### src/rtl/fifo72_rx_parser.sv
// fifo72_rx_parser
// Reads lane-0-aligned 72-bit XGMII words from a standard (non-FWFT) RX FIFO.
// Strips preamble/SFD, finds the terminate lane, and emits a framed byte
// stream with sop/eop, a byte-keep mask, the frame length and an error flag.
//
// Build option: define RX_STATS_EN to implement the stat_frames/stat_errors
// wrapping counters. When it is not defined, both ports are tied to 0.
//
// Handshake: rd_en is a read request. dout is meaningful only in the cycle
// after rd_en (tracked by in_vld_q). out_valid is a single-cycle strobe with
// no ready, so the sink must accept every beat it is offered.
`timescale 1ns/1ps
module fifo72_rx_parser #(
  parameter logic [15:0] MIN_LEN = 16'd64,
  parameter logic [15:0] MAX_LEN = 16'd1518
) (
  input  logic        sys_clk,
  input  logic        sys_rst,
  input  logic        empty,
  input  logic [71:0] dout,
  output logic        rd_en,
  output logic        out_valid,
  output logic [63:0] out_data,
  output logic [7:0]  out_keep,
  output logic        out_sop,
  output logic        out_eop,
  output logic        out_err,
  output logic [15:0] out_len,
  output logic [31:0] stat_frames,
  output logic [31:0] stat_errors,
  output logic [1:0]  dbg_state
);

  typedef enum logic [1:0] {
    S_IDLE  = 2'd0,
    S_DATA  = 2'd1,
    S_DROP  = 2'd2,
    S_FLUSH = 2'd3
  } state_t;

  // Registered state
  state_t      state_q, state_d;
  logic        in_vld_q, in_vld_d;
  logic [63:0] hold_data_q, hold_data_d;
  logic [7:0]  hold_keep_q, hold_keep_d;
  logic        hold_sop_q, hold_sop_d;
  logic        hold_full_q, hold_full_d;
  logic        first_q, first_d;
  logic [15:0] len_q, len_d;
  logic        out_valid_q, out_valid_d;
  logic [63:0] out_data_q, out_data_d;
  logic [7:0]  out_keep_q, out_keep_d;
  logic        out_sop_q, out_sop_d;
  logic        out_eop_q, out_eop_d;
  logic        out_err_q, out_err_d;
  logic [15:0] out_len_q, out_len_d;

  // Word classification
  logic [7:0]  ctrl;
  logic        is_start;
  logic        pre_ok;
  logic        is_idle;
  logic        is_data;
  logic        is_term;
  logic [2:0]  term_lane;

  // Per-cycle actions
  logic        emit;
  logic        emit_eop;
  logic        emit_abort;
  logic        load;
  logic [7:0]  load_keep;
  logic        take_start;
  logic        drop_exit;
  logic        silent_end;
  logic        frame_end;
  logic        err_end;

  // Length accumulation saturates rather than wrapping.
  function automatic logic [15:0] sat_add(input logic [15:0] a, input logic [3:0] b);
    logic [16:0] s;
    s = {1'b0, a} + {13'd0, b};
    return s[16] ? 16'hffff : s[15:0];
  endfunction

  // The FIFO is read whenever it has data and the block is out of reset.
  assign rd_en = !empty && !sys_rst;

  // Classify the word presented by the FIFO this cycle.
  always_comb begin
    ctrl      = dout[71:64];
    is_start  = (ctrl == 8'h01) && (dout[7:0] == 8'hFB);
    pre_ok    = (dout[63:8] == 56'hD5_55_55_55_55_55_55);
    is_idle   = ctrl[0] && (dout[7:0] == 8'h07);
    is_data   = (ctrl == 8'h00);
    term_lane = 3'd0;
    for (int i = 7; i >= 0; i--) begin
      if (ctrl[i]) term_lane = 3'(i);
    end
    is_term   = (ctrl != 8'h00) && (dout[{term_lane, 3'b000} +: 8] == 8'hFD);
  end

  // Next-state, hold register and output-beat computation.
  always_comb begin
    state_d     = state_q;
    in_vld_d    = rd_en;
    hold_data_d = hold_data_q;
    hold_keep_d = hold_keep_q;
    hold_sop_d  = hold_sop_q;
    hold_full_d = hold_full_q;
    first_d     = first_q;
    len_d       = len_q;
    emit        = 1'b0;
    emit_eop    = 1'b0;
    emit_abort  = 1'b0;
    load        = 1'b0;
    load_keep   = 8'hff;
    take_start  = 1'b0;
    drop_exit   = 1'b0;
    silent_end  = 1'b0;

    case (state_q)
      S_IDLE: begin
        take_start = in_vld_q && is_start;
      end
      S_DATA: begin
        if (in_vld_q) begin
          if (is_data) begin
            emit  = hold_full_q;
            load  = 1'b1;
            len_d = sat_add(len_q, 4'd8);
          end else if (is_term && (term_lane == 3'd0)) begin
            // Terminate in lane 0: the held word is the last beat.
            if (hold_full_q) begin
              emit     = 1'b1;
              emit_eop = 1'b1;
            end else begin
              silent_end = 1'b1;
            end
            hold_full_d = 1'b0;
            state_d     = S_IDLE;
          end else if (is_term) begin
            // Partial last word: park it and finish it in FLUSH.
            emit      = hold_full_q;
            load      = 1'b1;
            load_keep = (8'h01 << term_lane) - 8'h01;
            len_d     = sat_add(len_q, {1'b0, term_lane});
            state_d   = S_FLUSH;
          end else begin
            // IDLE, START or bad control inside a frame aborts it.
            if (hold_full_q) begin
              emit       = 1'b1;
              emit_eop   = 1'b1;
              emit_abort = 1'b1;
            end else begin
              silent_end = 1'b1;
            end
            hold_full_d = 1'b0;
            state_d     = S_IDLE;
            take_start  = is_start;
          end
        end
      end
      S_FLUSH: begin
        emit        = 1'b1;
        emit_eop    = 1'b1;
        hold_full_d = 1'b0;
        state_d     = S_IDLE;
        take_start  = in_vld_q && is_start;
      end
      S_DROP: begin
        if (in_vld_q && (is_term || is_idle)) begin
          drop_exit = 1'b1;
          state_d   = S_IDLE;
        end
      end
      default: state_d = S_IDLE;
    endcase

    if (load) begin
      hold_data_d = dout[63:0];
      hold_keep_d = load_keep;
      hold_sop_d  = first_q;
      first_d     = 1'b0;
      hold_full_d = 1'b1;
    end

    if (take_start) begin
      state_d     = pre_ok ? S_DATA : S_DROP;
      first_d     = 1'b1;
      len_d       = 16'd0;
      hold_full_d = 1'b0;
    end

    out_valid_d = emit;
    out_sop_d   = emit && hold_sop_q;
    out_eop_d   = emit && emit_eop;
    out_err_d   = emit && emit_eop &&
                  (emit_abort || (len_q < MIN_LEN) || (len_q > MAX_LEN));
    out_data_d  = emit ? hold_data_q : out_data_q;
    out_keep_d  = emit ? hold_keep_q : out_keep_q;
    out_len_d   = (emit && emit_eop) ? len_q : out_len_q;

    // A frame ends on an eop beat, on leaving DROP, or when it closes empty.
    frame_end = out_eop_d || drop_exit || silent_end;
    err_end   = out_err_d || drop_exit || silent_end;
  end

  // Single state/output register bank with synchronous reset.
  always_ff @(posedge sys_clk) begin
    if (sys_rst) begin
      state_q     <= S_IDLE;
      in_vld_q    <= 1'b0;
      hold_data_q <= 64'd0;
      hold_keep_q <= 8'd0;
      hold_sop_q  <= 1'b0;
      hold_full_q <= 1'b0;
      first_q     <= 1'b0;
      len_q       <= 16'd0;
      out_valid_q <= 1'b0;
      out_data_q  <= 64'd0;
      out_keep_q  <= 8'd0;
      out_sop_q   <= 1'b0;
      out_eop_q   <= 1'b0;
      out_err_q   <= 1'b0;
      out_len_q   <= 16'd0;
    end else begin
      state_q     <= state_d;
      in_vld_q    <= in_vld_d;
      hold_data_q <= hold_data_d;
      hold_keep_q <= hold_keep_d;
      hold_sop_q  <= hold_sop_d;
      hold_full_q <= hold_full_d;
      first_q     <= first_d;
      len_q       <= len_d;
      out_valid_q <= out_valid_d;
      out_data_q  <= out_data_d;
      out_keep_q  <= out_keep_d;
      out_sop_q   <= out_sop_d;
      out_eop_q   <= out_eop_d;
      out_err_q   <= out_err_d;
      out_len_q   <= out_len_d;
    end
  end

`ifdef RX_STATS_EN
  logic [31:0] stat_frames_q, stat_frames_d;
  logic [31:0] stat_errors_q, stat_errors_d;

  // Frame and error counters advance together with the eop beat or DROP exit.
  always_comb begin
    stat_frames_d = stat_frames_q + (frame_end ? 32'd1 : 32'd0);
    stat_errors_d = stat_errors_q + (err_end ? 32'd1 : 32'd0);
  end

  // Counter registers, wrapping.
  always_ff @(posedge sys_clk) begin
    if (sys_rst) begin
      stat_frames_q <= 32'd0;
      stat_errors_q <= 32'd0;
    end else begin
      stat_frames_q <= stat_frames_d;
      stat_errors_q <= stat_errors_d;
    end
  end

  assign stat_frames = stat_frames_q;
  assign stat_errors = stat_errors_q;
`else
  logic stats_unused;
  assign stats_unused = ^{frame_end, err_end};
  assign stat_frames  = 32'd0;
  assign stat_errors  = 32'd0;
`endif

  assign out_valid = out_valid_q;
  assign out_data  = out_data_q;
  assign out_keep  = out_keep_q;
  assign out_sop   = out_sop_q;
  assign out_eop   = out_eop_q;
  assign out_err   = out_err_q;
  assign out_len   = out_len_q;
  assign dbg_state = state_q;

endmodule

### config.mk
export PLATFORM = ihp-sg13g2
export DESIGN_NAME = fifo72_rx_parser
export DESIGN_NICKNAME = d
export VERILOG_FILES = /design/src/rtl/fifo72_rx_parser.sv
export SDC_FILE = /design/constraint.sdc
export NUM_CORES = 1
export LEC_CHECK = 0
export BUFFER_PORTS_ARGS = -buffer_cell sg13g2_buf_2
export CAP_MARGIN = 0
export CORE_MARGIN = 25
export CORE_UTILIZATION = 50
export DETAILED_ROUTE_END_ITERATION = 8
export GPL_TIMING_DRIVEN = 0
export PLACE_DENSITY = 0.73
export SKIP_CTS_REPAIR_TIMING = 1
export SLEW_MARGIN = 20
export SYNTH_ARGS = -nofsm -noshare
export SYNTH_HDL_FRONTEND = slang
export SYNTH_SLANG_ARGS = --single-unit
### constraint.sdc
create_clock -name sys_clk -period 3.8 [get_ports sys_clk]
set_input_delay 0.76 -clock sys_clk [delete_from_list [all_inputs] [get_ports sys_clk]]
set_output_delay 0.76 -clock sys_clk [all_outputs]
set_load 0.03 [all_outputs]
# Yosys cells after proc, flatten, opt, wreduce, memory -nomap -nowiden

Cells that the tools add are included.

Magnitude comparators: 2
Shift-type cells: 2
Muxes and demuxes: 59
Equality and inequality tests: 15
$add $sub $neg: 3
Reductions and logical operators: 28

Operator list:

| operator                                                     | number |
|---|---|
| two-way mux 16 bit                                           | 5 |
| variable part select 72 x 7 -> 8 bit                         | 1 |
| equality test 56 bit (second input constant)                 | 1 |
| two-way mux 8 bit                                            | 5 |
| two-way mux 1 bit                                            | 29 |
| two-way mux 3 bit                                            | 8 |
| adder 16 x 3 -> 17 bit                                       | 1 |
| adder 16 x 4 -> 17 bit (second input constant)               | 1 |
| equality test 8 bit (second input constant)                  | 2 |
| > comparator 16 x 11 -> 1 bit (second input constant)        | 1 |
| less-than comparator 16 x 7 -> 1 bit (second input constant) | 1 |
| != test 3 bit (second input constant)                        | 5 |
| two-way mux 2 bit                                            | 7 |
| AND reduction 4 bit                                          | 3 |
| logical AND 1 bit                                            | 10 |
| equality test 8 x 1 -> 1 bit (second input constant)         | 1 |
| equality test 8 x 3 -> 1 bit (second input constant)         | 1 |
| zero test 8 bit                                              | 1 |
| case mux 1 bit (2 select lines)                              | 4 |
| nonzero test 8 bit                                           | 1 |
| << shifter 1 x 3 -> 8 bit (first input constant)             | 1 |
| subtractor 8 x 1 -> 8 bit (second input constant)            | 1 |
| case mux 2 bit (3 select lines)                              | 1 |
| equality test 2 bit (second input constant)                  | 2 |
| 11 further kinds                                             | 16 |

Logic and storage cells: 124
Register bits: 186
Input port bits: 75

# Logic depth before layout (Yosys ltp)

Gate-level depths: netlist (run 1).

Word-level depth: 19
Gate-level depth with buffers: 15
Depth with buffers taken out: 9

# Worst setup path after synthesis (run 1)

Ideal clock, no wire load.

Kind: input to register
Start point: input dout[70]
End point: register out_len_q[10], in the netlist out_len[10]
Required time: 3.678 ns
Arrival time: 2.372 ns
Library setup time: 0.122 ns
Path buffers: 5
Stages: 14
Slack: 1.307 ns
Cells stage by stage: nand2b_1 -> a221oi_1 -> buf_4 -> buf_16 -> mux2_2 -> a221oi_1 -> nand2b_1 -> nor4_2 -> a22oi_1 -> buf_4 -> o21ai_1 -> buf_8 -> buf_8 -> mux2_1

Cells in the longest elaborated chain, start to end: 16

RTL lines:

| element                                                | RTL line | text |
|---|---|---|
| start, declared                                        | 20       | `input logic [71:0] dout,` |
| two-way mux 3 bit (7 in a row)                         | 98       | `if (ctrl[i]) term_lane = 3'(i);` |
| variable part select 72 x 7 -> 8 bit                   | 100      | `is_term = (ctrl != 8'h00) && (dout[{term_lane, 3'b000} +: 8] == 8'hFD);` |
| equality test 8 bit                                    | 100      |  |
| logical AND 1 bit                                      | 100      |  |
| two-way mux 1 bit or logical AND 1 bit (tied branches) | 142, 132 |  |
| two-way mux 1 bit                                      | 132      | `end else if (is_term && (term_lane == 3'd0)) begin` |
| two-way mux 1 bit                                      | 128      | `if (is_data) begin` |
| two-way mux 1 bit                                      | 127      | `if (in_vld_q) begin` |
| case mux 1 bit (2 select lines)                        | 122      | `case (state_q)` |
| logical AND 1 bit (*)                                  | 202      | `out_len_d = (emit && emit_eop) ? len_q : out_len_q;` |
| end signal, assigned                                   | 242      | `out_len_q <= out_len_d;` |
| end, declared                                          | 56       | `logic [15:0] out_len_q, out_len_d;` |

Mark *: on every way between the ends. The rest lies on a longest branch, timed or not.
A chain may end at the register's enable or synchronous reset.

# Worst setup path in the final report (run 1)

Start point: input dout[67]
End point: register out_len_q[15], in the netlist out_len[15]

Cells in the longest elaborated chain, start to end: 13

RTL lines:

| element                                                | RTL line |
|---|---|
| two-way mux 3 bit (4 in a row)                         | 98 |
| variable part select 72 x 7 -> 8 bit                   | 100 |
| equality test 8 bit                                    | 100 |
| logical AND 1 bit                                      | 100 |
| two-way mux 1 bit or logical AND 1 bit (tied branches) | 142, 132 |
| two-way mux 1 bit                                      | 132 |
| two-way mux 1 bit                                      | 128 |
| two-way mux 1 bit                                      | 127 |
| case mux 1 bit (2 select lines)                        | 122 |
| logical AND 1 bit (*)                                  | 202 |

Marked as above.

==> impl_metrics.tcl, run 1 <==
set metrics [dict create \
    status "finished with violations" \
    violations "max-fanout violations" \
    cts_buffers 49 \
    hold_start "hold_sop_q" \
    hold_path_class "flop to flop" \
    netlist.top_cell.by_area "dfrbpq_1" \
    antenna_cells 0 \
    rows 50 \
    netlist_top_cells_count "dfrbpq_1 (186), nand2_1 (166), a21oi_1 (154), buf_1 (122), o21ai_1 (86)" \
    slowest_stage "buf_1" \
    yosysMostFrequentCell "dfrbpq_1" \
    dp_cells 1650 \
    vias 9819 \
    setup.worst_path.start_class "input pin" \
    p_per_area_nw_per_um2 200 \
    leakage_nw 891 \
    grt_first_pass_wirelength_um 72800 \
    antenna_found_initial 0 \
    clock_path_buffers 3 \
    cp_cell_sequence "buf_2, nor2_2, a221oi_1, buf_4, buf_16, buf_1, buf_16, buf_1, mux2_2, a22oi_1, and4_1, a22oi_1, buf_4, buf_1, o21ai_1, buf_8, buf_8, buf_1, mux2_1" \
    ys_top_cells_by_area "dfrbpq_1 (49%), a21oi_1 (7.6%), nand2_1 (6.5%), buf_1 (4.8%), nand3b_1 (4.5%)" \
    yosys_warnings 1 \
    pre_cts_slack_ns 0.156 \
    nets 1776 \
    wl_metal3_um 20300 \
    regToRegEndpoint "hold_data_q[49]" \
    clock_sinks 186 \
    cp-end-kind "flop" \
    wl_metal4_um 3040 \
    worst_hold_slack_ns 0.284 \
    fmax_ghz 0.305 \
    gp_congestion 0.550 \
    clk_latency_ns 0.38 \
    cpMostUsedCell "buf_1" \
    die_w_um 242 \
    cpPeakStageDelay_ns 0.24 \
    arrival_ns 3.54 \
    whs_path_depth 1 \
    ys_seq_area_frac 0.494 \
    area_growth_pct 29.4 \
    ys_ff_latch 186 \
    ctsHtreeMaxLevel 5 \
    ir_worst_vdd_uv 4800 \
    finalWirelength_um 49300 \
    setup_tns_ns 0 \
    coreArea_um2 36200 \
    netlist.area_leader.share 0.494 \
    skew_ns 0.0146 \
    n_fill_cell 1874 \
    wl_metal2_um 25900 \
    hold_viol 0 \
    overflow 0 \
    portBuffers 166 \
    root_buffer "buf_8" \
    die-area_um2 58600 \
    cts_tree "done" \
    drive_gt1_frac 0.167 \
    fin_cells 1705 \
    path_max_fanout 8 \
    period_share 0.864 \
    drv_fanout 1 \
    tap_cells 0 \
    worst_pin_slew_ns 0.366 \
    die_h_um 242 \
    syn_area_per_cell_um2 16.0 \
    top_layer "Metal5" \
    io_pins 234 \
    first_pass_iters 4 \
    grt_pass1_vias 9788 \
    setup_viol 0 \
    drtIter0Drc 570 \
    layout_min_cycle_time_ns 3.28 \
    hold_end "out_sop" \
    fin_ws_ns 0.516 \
    cp.required_ns 4.05 \
    worstReg2RegStart "dbg_state[0]" \
    postRouteAntennaNets 0 \
    avgRoutedWirePerCell_um 28.9 \
    rsz0062_at_grt "false" \
    remaining_drc_errors 0 \
    slew_viol_final 0 \
    r2r_cells 12 \
    via_per_inst 5.76 \
    synthCells 1155 \
    track_usage 0.110 \
    maxSlewHeadroom 0.854 \
    synth_cell_types 39 \
    path_clk_slew_ns 0.03 \
    max_cap_viol_count 0 \
    grt_max_degree 17 \
    crit_type "input pin to flop" \
    netlist_area_um2 18500 \
    r2r_slack_ns 1.55 \
    synth-main-ff-cell "dfrbpq_1" \
    initial_core_util 0.510 \
    hpwlAfterDp_um 40700 \
]
per-stage QoR:
step | total power [mW] | util | area, um^2
after floorplan | 2.83 | - | 20300
final | 4.78 | 0.660 | 23900
after global routing | 4.91 | 0.660 | 23900
after global placement | 2.90 | 0.601 | 21800
after CTS | 4.78 | 0.660 | 23900
after detailed placement | 2.91 | 0.618 | 22400
cell usage in the layout, fill, tap and decap left out, types with 7 or more instances in the layout:
cell type  count
a21oi_1      154
a221oi_1      33
a22oi_1       17
and2_1         9
buf_1        203
buf_16        18
buf_2        184
buf_4         16
buf_8         41
dfrbpq_1     186
inv_1         51
mux2_1        20
mux2_2        11
nand2_1      166
nand2b_1      17
nand3_1        8
nand3b_1      66
nand4_1       17
nor2_1        49
nor2b_1       31
nor3_1         7
nor4_1        17
o21ai_1       86
or4_1         17
tiehi        186
tielo         64
critical path, delay by kind of cell:
family          cells  cell delay (ns)
compound gates      4             0.50
buf+inv            11             1.60
mux                 2             0.44
simple gates        2             0.23
kinds of logic (layout without fill, tap and decap cells):
| logic type | count (synthesis) | in the layout | share of synthesized area |
|---|---|---|---|
| buffers and inverters | 212 | 514 | 0.0986 |
| xor gates and xnor gates | 1 | 1 | 0.000786 |
| muxes | 31 | 31 | 0.0315 |
| DFF | 186 | 186 | 0.494 |
| and+or+nand+nor | 428 | 428 | 0.217 |
| other | 2 | 250 | 0.000786 |
| AOI/OAI and AO/OA | 295 | 295 | 0.157 |
metal layers:
layer	GRT usage	vias to the layer above
Metal1	-	4943
Metal2	0.282	4507
Metal3	0.163	361
Metal4	0.00988	8
Metal5	0	-
how the worst max path moves through the flow:
stage | startpoint | endpoint | slack, ns | cells past startpoint
6_report | dout[67] | out_len[15] | 0.52 | 19
5_1_grt | dout[67] | hold_data_q[61] | 0.34 | 20
4_1_cts | dout[67] | out_len[12] | 0.53 | 19
3_5_place_dp | dout[67] | out_len[15] | 0.16 | 19
3_3_place_gp | dout[70] | out_len[15] | 1.01 | 15
2_1_floorplan | dout[70] | out_len[10] | 1.31 | 14
state kept, by name, indices dropped and copies added, names as in the netlist, 2 cells and up:
| signal | count |
|---|---|
| out_data | 64 |
| hold_data_q | 64 |
| out_keep | 8 |
| dbg_state | 2 |
| hold_keep_q | 8 |
| out_len | 16 |
| len_q | 16 |
power breakdown:
group          internal (mW)  switching, mW
combinational         0.0843          0.166
sequential              2.65      0.0000722
clock                   1.25          0.621
cell type report:
| class | count | area, um^2 | area share |
|---|---|---|---|
| plain buffers | 167 | 1570 | 0.0659 |
| clock buffers | 49 | 1500 | 0.0630 |
| clock inverters | 6 | 32.7 | 0.00137 |
| inverters | 45 | 245 | 0.0103 |
| multi-input cells | 755 | 7520 | 0.315 |
| flip-flops and latches | 186 | 9110 | 0.381 |
| tie cells | 250 | 1810 | 0.0759 |
| repair buffers | 247 | 2090 | 0.0876 |
(Power assumes the default switching activity.)
==> run 2: changes to the inputs <==
CELL_PAD_IN_SITES_DETAIL_PLACEMENT = 0   (was unset)
CELL_PAD_IN_SITES_GLOBAL_PLACEMENT = 2   (was unset)
CORE_UTILIZATION = 39   (was 50)
PLACE_DENSITY = 0.86   (was 0.73)
==> impl_metrics.tcl, run 2 (synthesis gave the netlist of run 1 again) <==
set metrics [dict create \
    status "finished with violations" \
    violations "max-fanout violations" \
    track_usage 0.0945 \
    arrival_ns 3.56 \
    totalPowerFinal_mw 4.81 \
    portBuffers 166 \
    coreArea_um2 46700 \
    cts_buffers 49 \
    mostFrequentLayoutCells "buf_1 (203), dfrbpq_1 (186), tiehi (186)" \
    r2r_cells 12 \
    postRouteAntennaNets 0 \
    finalWirelength_um 51800 \
    drv_fanout 1 \
    clock_path_buffers 3 \
    regToRegEndpoint "hold_data_q[54]" \
    ctsHtreeMaxLevel 5 \
    multi_input_area_um2 7520 \
    vias 9550 \
    post-route-util 0.511 \
    gp_congestion 0.563 \
    skew_ns 0.0127 \
    io_pins 234 \
    grt_use_metal4 0.00392 \
    nets 1776 \
    worstReg2RegStart "dbg_state[0]" \
    first_pass_iters 5 \
    die_w_um 268 \
    avgRoutedWirePerCell_um 30.4 \
    drtIter0Drc 550 \
    hpwlAfterDp_um 42800 \
    drive_gt1_frac 0.167 \
    hold_viol 0 \
    crit_path_start "dout[70]" \
    antenna_found_initial 0 \
    cp-end-kind "flop" \
    path_max_fanout 8 \
    grt.busiest_layer "Metal2" \
    grt_first_pass_wirelength_um 76700 \
    clk_latency_ns 0.38 \
    final_common_cell "buf_1" \
    p_per_area_nw_per_um2 201 \
    ir_worst_vdd_uv 4950 \
    worst_pin_slew_ns 0.413 \
    fmax_ghz 0.301 \
    die-area_um2 71600 \
    layout_min_cycle_time_ns 3.33 \
    rows 57 \
    antenna_cells 0 \
    remaining_drc_errors 0 \
    n_fill_cell 2783 \
    use_metal3 0.148 \
    die_h_um 268 \
    clock_sinks 186 \
    crit_type "input pin to flop" \
    slew_viol_final 0 \
    max_cap_viol_count 0 \
    register_area_um2 9110 \
    root_buffer "buf_8" \
    setup_viol 0 \
    rsz0062_at_grt "false" \
    area_growth_pct 29.4 \
    hold_path_class "flop to flop" \
    cp.required_ns 4.03 \
    period_share 0.875 \
    setup_tns_ns 0 \
    grt_max_degree 17 \
    r2r_slack_ns 1.48 \
    use_metal2 0.235 \
    tap_cells 0 \
    setup.worst_path.start_class "input pin" \
    leakage_nw 1530 \
    cts_tree "done" \
    path_clk_slew_ns 0.03 \
    initial_core_util 0.395 \
    via_per_inst 5.60 \
    grt_pass1_vias 10000 \
    maxSlewHeadroom 0.835 \
    overflow 0 \
    endpoint "hold_data_q[1]" \
]
==> run 2: cell counts in the layout (fill, tap and decap cells not counted) <==
Identical to the previous run, type by type.
==> run 2: how the worst min path moves through the flow <==
stage                               from           to  cells after the start
final                         hold_sop_q      out_sop                      1
after global routing      hold_data_q[7]  out_data[7]                      2
after CTS                     hold_sop_q      out_sop                      1
after detailed placement      hold_sop_q      out_sop                      1
after global placement        hold_sop_q      out_sop                      1
after floorplan               hold_sop_q      out_sop                      1
==> run 2: critical path, stage by stage <==
cell	delay, ns
buf_2	0.07
nand2b_1	0.08
a221oi_1	0.14
buf_4	0.17
buf_16	0.09
buf_1	0.26
buf_16	0.15
buf_1	0.17
nand2b_1	0.09
o21ai_1	0.05
a22oi_1	0.10
and4_1	0.12
a221oi_1	0.16
buf_4	0.18
buf_8	0.10
buf_1	0.23
buf_2	0.18
buf_1	0.24
o21ai_1	0.10
a21oi_1	0.09
==> run 2: report_power, final <==
part | internal, mW | total (mW) | switching, mW
Combinational | 0.0844 | 0.252 | 0.167
Clock | 1.25 | 1.90 | 0.648
Sequential | 2.65 | 2.65 | 0.0000820
Total | 3.99 | 4.81 | 0.815
==> run 2: area by class of cell <==
cell class	instances	share of cell area
Buffer	167	0.0659
Clock buffer	49	0.0630
Clock inverter	6	0.00137
Inverter	45	0.0103
Multi-Input combinational cell	755	0.315
Sequential cell	186	0.381
Tie cell	250	0.0759
Timing Repair Buffer	247	0.0876
==> run 2: metrics by stage <==
step	std cells	cell area (um^2)	setup slack (ns)	hold WS, ns
CTS	1704	23900	0.489	0.268
detailed placement	1649	22300	0.105	0.265
global route	1705	23900	0.240	0.243
floorplan	1403	20300	1.31	0.252
finish	1705	23900	0.474	0.267
global placement	1569	21800	0.944	0.262
==> run 2: routing by layer <==
layer | routed length, um | up-vias
Metal1 | - | 4939
Metal2 | 27600 | 4386
Metal3 | 22400 | 219
Metal4 | 1760 | 6
Metal5 | 13 | -
==> run 3: changes to the inputs <==
CORE_UTILIZATION = 36   (was 39)
PLACE_DENSITY = 0.8   (was 0.86)
clock period = 3.4 ns   (was 3.8 ns; I/O delays follow)
==> impl_metrics.tcl, run 3 (synthesis gave the netlist of run 1 again) <==
set metrics [dict create \
    status "finished with violations" \
    violations "max-fanout violations" \
    die_w_um 276 \
    cts_tree "done" \
    hold_path_class "flop to flop" \
    fmax_ghz 0.310 \
    root_buffer "buf_8" \
    drive_gt1_frac 0.168 \
    dp_cells 1650 \
    io_pins 234 \
    setup_viol 0 \
    ir_worst_vdd_uv 12100 \
    p_per_area_nw_per_um2 225 \
    avgRoutedWirePerCell_um 31.4 \
    track_usage 0.0911 \
    drtIter0Drc 551 \
    ctsHtreeMaxLevel 5 \
    cp-end-kind "flop" \
    tap_cells 0 \
    gp_congestion 0.555 \
    die-area_um2 76400 \
    skew_ns 0.00741 \
    leakage_nw 1750 \
    n_fill_cell 3096 \
    hold_viol 0 \
    finalWirelength_um 53500 \
    rows 59 \
    remaining_drc_errors 0 \
    path_max_fanout 8 \
    clk_latency_ns 0.38 \
    clock_sinks 186 \
    setup.worst_path.start_class "input pin" \
    portBuffers 166 \
    initial_core_util 0.367 \
    grt_max_degree 17 \
    maxSlewHeadroom 0.838 \
    fin_cells 1705 \
    path_clk_slew_ns 0.03 \
    overflow 0 \
    arrival_ns 3.48 \
    rsz0062_at_grt "false" \
    period_share 0.949 \
    grt_first_pass_wirelength_um 77800 \
    first_pass_iters 4 \
    vias 9535 \
    coreArea_um2 50300 \
    via_per_inst 5.59 \
    cp.required_ns 3.66 \
    area_growth_pct 29.4 \
    clock_path_buffers 3 \
    drv_fanout 1 \
    grt_pass1_vias 9955 \
    worst_pin_slew_ns 0.407 \
    slew_viol_final 0 \
    final_common_cell "buf_1" \
    post-route-util 0.475 \
    layout_min_cycle_time_ns 3.23 \
    antenna_cells 0 \
    crit_type "input pin to flop" \
    postRouteAntennaNets 0 \
    mostFrequentLayoutCells "buf_1 (201), buf_2 (186), dfrbpq_1 (186), tiehi (186), nand2_1 (166)" \
    die_h_um 276 \
    nets 1776 \
    cts_buffers 49 \
    antenna_found_initial 0 \
    hpwlAfterDp_um 44000 \
    max_cap_viol_count 0 \
]
run 3: final cells by class:
| cell class | count | area (um^2) | area share |
|---|---|---|---|
| Buffer | 167 | 1570 | 0.0659 |
| Clock inverter | 6 | 32.7 | 0.00137 |
| Clock buffer | 49 | 1500 | 0.0629 |
| Multi-Input combinational cell | 755 | 7520 | 0.315 |
| Inverter | 45 | 245 | 0.0103 |
| Timing Repair Buffer | 247 | 2100 | 0.0878 |
| Tie cell | 250 | 1810 | 0.0759 |
| Sequential cell | 186 | 9110 | 0.381 |
run 3: per-layer routing:
| metal | part of all wire | wire (um) | track usage |
|---|---|---|---|
| Metal2 | 0.54 | 28600 | 0.229 |
| Metal3 | 0.42 | 22700 | 0.141 |
| Metal4 | 0.040 | 2150 | 0.00448 |
| Metal5 | 0.00065 | 35 | 0 |
run 3: worst paths after layout:
check	end	cells after the start	start	slack, ns
hold reg to reg	out_sop	1	hold_sop_q	0.27
hold / removal	out_sop	1	hold_sop_q	0.27
setup reg to reg	hold_data_q[49]	12	dbg_state[0]	1.13
setup / recovery	out_len[10]	20	dout[67]	0.17
run 3: power breakdown:
group | internal, mW | total (mW) | switching, mW
Combinational | 0.0944 | 0.283 | 0.189
Sequential | 2.96 | 2.96 | 0.0000635
Clock | 1.40 | 2.13 | 0.725
run 3: metrics by stage:
stage	power (mW)	TNS, ns	hold WS, ns	setup slack (ns)	area, um^2
after detailed placement	3.26	-12.08	0.262	-0.317	22400
after CTS	5.40	0	0.272	0.0825	23900
final	5.37	0	0.268	0.175	23900
after global placement	3.25	0	0.261	0.601	21800
after floorplan	3.16	0	0.252	0.987	20300
after global routing	5.53	0	0.291	0.00534	23900
run 3: worst max-delay path, cell delays in order:
cell	delay, ns
buf_2	0.10
nor2_2	0.05
a221oi_1	0.19
buf_4	0.19
buf_16	0.09
buf_1	0.26
buf_16	0.15
buf_1	0.17
nand2_1	0.09
a21oi_1	0.08
a221oi_1	0.07
nor4_2	0.20
a22oi_1	0.10
buf_4	0.11
buf_1	0.15
o21ai_1	0.17
buf_8	0.13
buf_8	0.08
buf_1	0.21
mux2_1	0.21
